$ cat config.mk
export PLATFORM = ihp-sg13g2
export DESIGN_NAME = pwm_gen
export DESIGN_NICKNAME = d
export VERILOG_FILES = /design/src/rtl/pwm_pkg.sv /design/src/rtl/pwm_channel.sv /design/src/rtl/pwm_gen.sv
export SDC_FILE = /design/constraint.sdc
export NUM_CORES = 1
export LEC_CHECK = 0
export ABC_AREA = 1
export CORE_MARGIN = 18
export CORE_UTILIZATION = 44
export CTS_CLUSTER_SIZE = 4
export DETAILED_ROUTE_END_ITERATION = 12
export DONT_BUFFER_PORTS = 1
export HOLD_SLACK_MARGIN = 0.08
export PLACE_DENSITY = 0.59
export SLEW_MARGIN = 25
export SYNTH_ARGS = -nofsm -noshare
export SYNTH_HDL_FRONTEND = slang
export SYNTH_SLANG_ARGS = --single-unit
export TNS_END_PERCENT = 30
$ cat constraint.sdc
create_clock -name CLK -period 8.6 [get_ports CLK]
set_input_delay 0.43 -clock CLK [delete_from_list [all_inputs] [get_ports CLK]]
set_output_delay 0.43 -clock CLK [all_outputs]
set_load 0.1 [all_outputs]
$ cat src/rtl/pwm_pkg.sv
// Shared word types and single-step modular helpers for the PWM drive path.
// The word type is shared with the smoothing stage feeding this block.
package pwm_pkg;

  localparam int PWM_W = 13;

  typedef logic [PWM_W-1:0] pwm_word_t;
  typedef logic [PWM_W:0]   pwm_ext_t;

  // (a - b) mod cycle for a < cycle and b < cycle; one conditional add suffices.
  function automatic pwm_ext_t mod_sub(input pwm_ext_t a, input pwm_ext_t b, input pwm_ext_t cycle);
    return (a < b) ? (a - b + cycle) : (a - b);
  endfunction

  // (a + b) mod cycle for a < cycle and b <= cycle; one conditional subtract suffices.
  function automatic pwm_ext_t mod_add(input pwm_ext_t a, input pwm_ext_t b, input pwm_ext_t cycle);
    pwm_ext_t sum;
    sum = a + b;
    return (sum >= cycle) ? (sum - cycle) : sum;
  endfunction

endpackage

$ cat src/rtl/pwm_channel.sv
// One PWM channel: period counter, double-buffered duty/phase, edge
// computation and a registered output compare.
module pwm_channel
  import pwm_pkg::*;
#(
  parameter int WIDTH = PWM_W
) (
  input  logic             clk,
  input  logic             rst_n,
  input  logic             sync,
  input  logic             in_valid,
  input  logic [WIDTH-1:0] cycle,
  input  logic [WIDTH-1:0] duty,
  input  logic [WIDTH-1:0] phase,
  output logic             pwm,
  output logic [WIDTH-1:0] cnt
);

  logic [WIDTH-1:0] cnt_r;
  logic [WIDTH-1:0] pend_duty_r;
  logic [WIDTH-1:0] pend_phase_r;
  logic             pend_vld_r;
  logic [WIDTH-1:0] duty_r;
  logic [WIDTH-1:0] rise_r;
  logic [WIDTH-1:0] fall_r;
  logic             pwm_r;

  logic [WIDTH-1:0] cyc_m1_s;
  logic             wrap_s;
  logic             apply_s;
  logic [WIDTH-1:0] new_duty_s;
  logic [WIDTH-1:0] new_phase_s;
  logic [WIDTH-1:0] phase_red_s;
  logic [WIDTH-1:0] half_lo_s;
  logic [WIDTH-1:0] half_hi_s;
  logic [WIDTH-1:0] rise_s;
  logic [WIDTH-1:0] fall_s;
  logic             pwm_nxt_s;

  // A counter beyond cycle-1 (cycle shrunk) also wraps, so the boundary is >=.
  assign cyc_m1_s = cycle - WIDTH'(1);
  assign wrap_s   = (cnt_r >= cyc_m1_s);
  assign apply_s  = (wrap_s || sync) && (pend_vld_r || in_valid);

  // A strobe in the apply cycle bypasses the pending buffer.
  assign new_duty_s  = in_valid ? duty  : pend_duty_r;
  assign new_phase_s = in_valid ? phase : pend_phase_r;

  assign phase_red_s = (new_phase_s >= cycle) ? (new_phase_s - cycle) : new_phase_s;
  assign half_lo_s   = new_duty_s >> 1;
  assign half_hi_s   = new_duty_s - half_lo_s;
  assign rise_s      = WIDTH'(mod_sub(pwm_ext_t'(phase_red_s), pwm_ext_t'(half_lo_s), pwm_ext_t'(cycle)));
  assign fall_s      = WIDTH'(mod_add(pwm_ext_t'(phase_red_s), pwm_ext_t'(half_hi_s), pwm_ext_t'(cycle)));

  // Free-running period counter; sync has priority over the wrap.
  always_ff @(posedge clk or negedge rst_n) begin
    if (!rst_n) begin
      cnt_r <= {WIDTH{1'b0}};
    end else if (sync || wrap_s) begin
      cnt_r <= {WIDTH{1'b0}};
    end else begin
      cnt_r <= cnt_r + WIDTH'(1);
    end
  end

  // Pending buffer: last strobe before a boundary wins.
  always_ff @(posedge clk or negedge rst_n) begin
    if (!rst_n) begin
      pend_duty_r  <= {WIDTH{1'b0}};
      pend_phase_r <= {WIDTH{1'b0}};
      pend_vld_r   <= 1'b0;
    end else if (apply_s) begin
      pend_vld_r   <= 1'b0;
    end else if (in_valid) begin
      pend_duty_r  <= duty;
      pend_phase_r <= phase;
      pend_vld_r   <= 1'b1;
    end
  end

  // Active duty and edges change only at a period boundary.
  always_ff @(posedge clk or negedge rst_n) begin
    if (!rst_n) begin
      duty_r <= {WIDTH{1'b0}};
      rise_r <= {WIDTH{1'b0}};
      fall_r <= {WIDTH{1'b0}};
    end else if (apply_s) begin
      duty_r <= new_duty_s;
      rise_r <= rise_s;
      fall_r <= fall_s;
    end
  end

  // Output decision for the current counter value.
  always_comb begin
    pwm_nxt_s = 1'b0;
    if (duty_r == {WIDTH{1'b0}}) begin
      pwm_nxt_s = 1'b0;
    end else if (duty_r >= cycle) begin
      pwm_nxt_s = 1'b1;
    end else if (rise_r < fall_r) begin
      pwm_nxt_s = (cnt_r >= rise_r) && (cnt_r < fall_r);
    end else begin
      pwm_nxt_s = (cnt_r >= rise_r) || (cnt_r < fall_r);
    end
  end

  // Registered drive bit, one clock behind the counter.
  always_ff @(posedge clk or negedge rst_n) begin
    if (!rst_n) begin
      pwm_r <= 1'b0;
    end else begin
      pwm_r <= pwm_nxt_s;
    end
  end

  assign pwm = pwm_r;
  assign cnt = cnt_r;

endmodule

$ cat src/rtl/pwm_gen.sv
// Multi-channel PWM generator: DEPTH independent channels sharing the
// sync pulse and the duty/phase strobe.
module pwm_gen
  import pwm_pkg::*;
#(
  parameter int WIDTH = PWM_W,
  parameter int DEPTH = 1
) (
  input  logic                        CLK,
  input  logic                        RST_N,
  input  logic                        SYNC,
  input  logic [DEPTH-1:0][WIDTH-1:0] CYCLE,
  input  logic [DEPTH-1:0][WIDTH-1:0] DUTY_S,
  input  logic [DEPTH-1:0][WIDTH-1:0] PHASE_S,
  input  logic                        IN_VALID,
  output logic [DEPTH-1:0]            PWM_OUT,
  output logic [DEPTH-1:0][WIDTH-1:0] CNT
);

  for (genvar i = 0; i < DEPTH; i++) begin : g_ch
    pwm_channel #(
      .WIDTH(WIDTH)
    ) u_ch (
      .clk     (CLK),
      .rst_n   (RST_N),
      .sync    (SYNC),
      .in_valid(IN_VALID),
      .cycle   (CYCLE[i]),
      .duty    (DUTY_S[i]),
      .phase   (PHASE_S[i]),
      .pwm     (PWM_OUT[i]),
      .cnt     (CNT[i])
    );
  end

endmodule

==> qor.yml <==
clock_network:
  cts_resized: 0
  htree_levels: 4
  clock_path_buffers: 2
  root_buffer: "buf_8"
  clk_pin_slew_ns: 0.03
  cts_hold_buf: 0
  postCtsSetupBuffers: 0
  clock_latency_ns: 0.29
  cts-buffers-inserted: 17
  cts_sinks: 80
  cts_tree: "done"
global_route:
  grt_start_max_net_pins: 81
  grt_usage_pct: 7.76
  grt_pass1_wl_um: 40500
  grt_pass1_vias: 6810
  antenna_found_initial: 0
  overflow: 0
routing:
  routed_via_density: 5.78
  wl_metal3_um: 12300
  wl_um: 25300
  dr_total_vias: 6765
  antenna_left: 0
  drt-metal2-wl_um: 12500
  route.top_layer_used: "Metal4"
  drt_iter0_markers: 227
  first_pass_iters: 4
  wl_metal4_um: 552
  post_drt_wl_per_cell_um: 21.6
  drc: 0
die:
  taps: 0
  fp.dieW_um: 210
  coreArea_um2: 29500
  chipHeight_um: 210
  die-area_um2: 44000
  rows: 45
  num_io_pins: 57
  initial_core_util_pct: 45.0
pwr:
  leakagePower_nw: 1030
  power_density_nw_per_um2: 126
  ir_worst_vdd_mv: 3.24
job:
  drv_cap: 0
synth:
  ys_dominant_reg_cell: "dfrbpq_1"
  syn_area_um2: 13300
  netlist.area_leader.share_pct: 29.5
  ys_seq_elements: 80
  syn_avg_cell_area_um2: 11.4
  ys_seq_area_share_pct: 29.5
  yosysMostFrequentCell: "nand2_1"
  yosysTopAreaCell: "dfrbpq_1"
  ys_warn_count: 1
  synth_fp_nets: 1211
  ys_top_cells_by_count: "nand2_1, inv_1, nor2_1, o21ai_1, a21oi_1"
  ys_types: 31
  ys_top_cells_by_area: "dfrbpq_1, nand2_1, o21ai_1, nor2_1, xnor2_1"
  synth_cells: 1168
sta:
  tightest_slew_ns: 0.544
  post-route-period-util_pct: 48.0
  hold-worst-slack_ns: 0.236
  fin_crit_ns: 4.13
  drv_slew: 0
  finalClockSkew_ns: 0.00276
  drv_fanout: 1
  relSlewSlack_pct: 78.3
  setup_violations: 0
  hold_violations: 0
  grt_setup_unrepaired: "no"
  fmax_ghz: 0.242
  final.setup.tns_ns: 0
worst_setup_path:
  path_class: "reg -> reg"
  cp-start-kind: "flop"
  required_ns: 8.78
  critical_path_peak_fanout: 8
  crit_buf_inv: 3
  crit_arrival_ns: 4.31
  cpPeakStageDelay_ns: 0.22
  cpMostUsedCell: "nand3_1"
  critPathCaptureType: "flop"
  slowest_stage: "buf_1"
  crit_family: "simple AND/OR/NAND/NOR gates"
placement:
  io_buffers: 0
  gp_congestion: 0.494
  hpwlAfterDp_um: 20900
final_layout:
  drive_gt1_share_pct: 6.41
  area_growth_pct: 4.13
  nets: 1215
  fillers: 1877
  diodes: 0
status:
  status: "finished with violations"
  failed_checks: "fanout limit"
worst_hold_path:
  hold_path_class: "in -> async"
==> kinds of logic after synthesis <==
group	share of synthesized area, %
XOR/XNOR	8.53
buffers and inverters	9.85
AND/OR/NAND/NOR	34.2
AO/OA/AOI/OAI	17.9
flip-flops	29.5
==> worst paths after layout <==
| kind | from | end | slack (ns) | cells after the start |
|---|---|---|---|---|
| worst min register to register | g_ch[0].u_ch.pend_duty_r[2] | g_ch[0].u_ch.pend_duty_r[2] | 0.30 | 2 |
| max in group asynchronous | RST_N | g_ch[0].u_ch.fall_r[2] | 8.31 | 0 |
| worst max-delay path | g_ch[0].u_ch.pend_phase_r[2] | g_ch[0].u_ch.fall_r[0] | 4.47 | 37 |
| worst max register to register | g_ch[0].u_ch.pend_phase_r[2] | g_ch[0].u_ch.fall_r[0] | 4.47 | 37 |
| worst min-delay path | RST_N | g_ch[0].u_ch.pend_phase_r[11] | 0.24 | 0 |
| min in group CLK | CYCLE[12] | g_ch[0].u_ch.rise_r[12] | 0.30 | 3 |
==> metal layers <==
layer / track usage, % / up-vias
Metal3: 13.9 / 94
Metal5: 0 / -
Metal1: - / 3800
Metal4: 0 / 0
Metal2: 17.6 / 2871
==> state kept, by name, indices dropped and copies added (netlist names) <==
register / cells
g_ch.u_ch.duty_r: 13
g_ch.u_ch.fall_r: 13
g_ch.u_ch.pend_vld_r: 1
g_ch.u_ch.pend_phase_r: 13
g_ch.u_ch.rise_r: 13
g_ch.u_ch.pwm: 1
g_ch.u_ch.cnt: 13
g_ch.u_ch.pend_duty_r: 13
==> stage by stage <==
stage                     setup WS [ns]  total power, mW  instance area, um^2  instances  utilization (%)
final                              4.47             1.74                13800       1170             46.9
after global routing               3.89             1.85                13800       1170             46.9
after CTS                          4.48             1.74                13800       1170             46.9
after detailed placement           4.24             1.34                13100       1153             44.4
after global placement             4.37             1.34                13100       1153             44.4
after floorplan                    4.93             1.23                13300       1168                -
==> worst register-to-register path, delay by kind of cell (launching register included) <==
| family | cells | stage delay [ns] |
|---|---|---|
| buffers and inverters | 3 | 0.43 |
| AOI/OAI and AO/OA | 3 | 0.57 |
| and+or+nand+nor | 29 | 2.58 |
| xor gates and xnor gates | 2 | 0.27 |
| DFF | 1 | 0.17 |
==> power by group <==
part           switching, mW  internal (mW)
combinational          0.403          0.262
clock                  0.119          0.278
sequential            0.0530          0.620
total                  0.575           1.16
==> cells in the final DEF (no fill, tap or decap), drive strengths merged <==
cell / instances
nand2b: 42
a22oi: 39
nand2: 277
nor3: 16
and2: 2
a21oi: 90
nor4: 3
nand3: 54
nand3b: 5
nor2b: 29
buf: 45
xor2: 18
nand4: 3
a21o: 1
xnor2: 60
dfrbpq: 80
inv: 160
nor2: 130
o21ai: 113
a221oi: 3
==> final cells by class <==
class | instances | area, um^2 | share of cell area (%)
clock buffer | 17 | 749 | 5.42
sequential | 80 | 3920 | 28.4
multi-input combinational | 885 | 8050 | 58.2
timing repair buffer | 28 | 203 | 1.47
inverter | 160 | 904 | 6.54
Note: power is estimated with default switching activity, not from simulation.
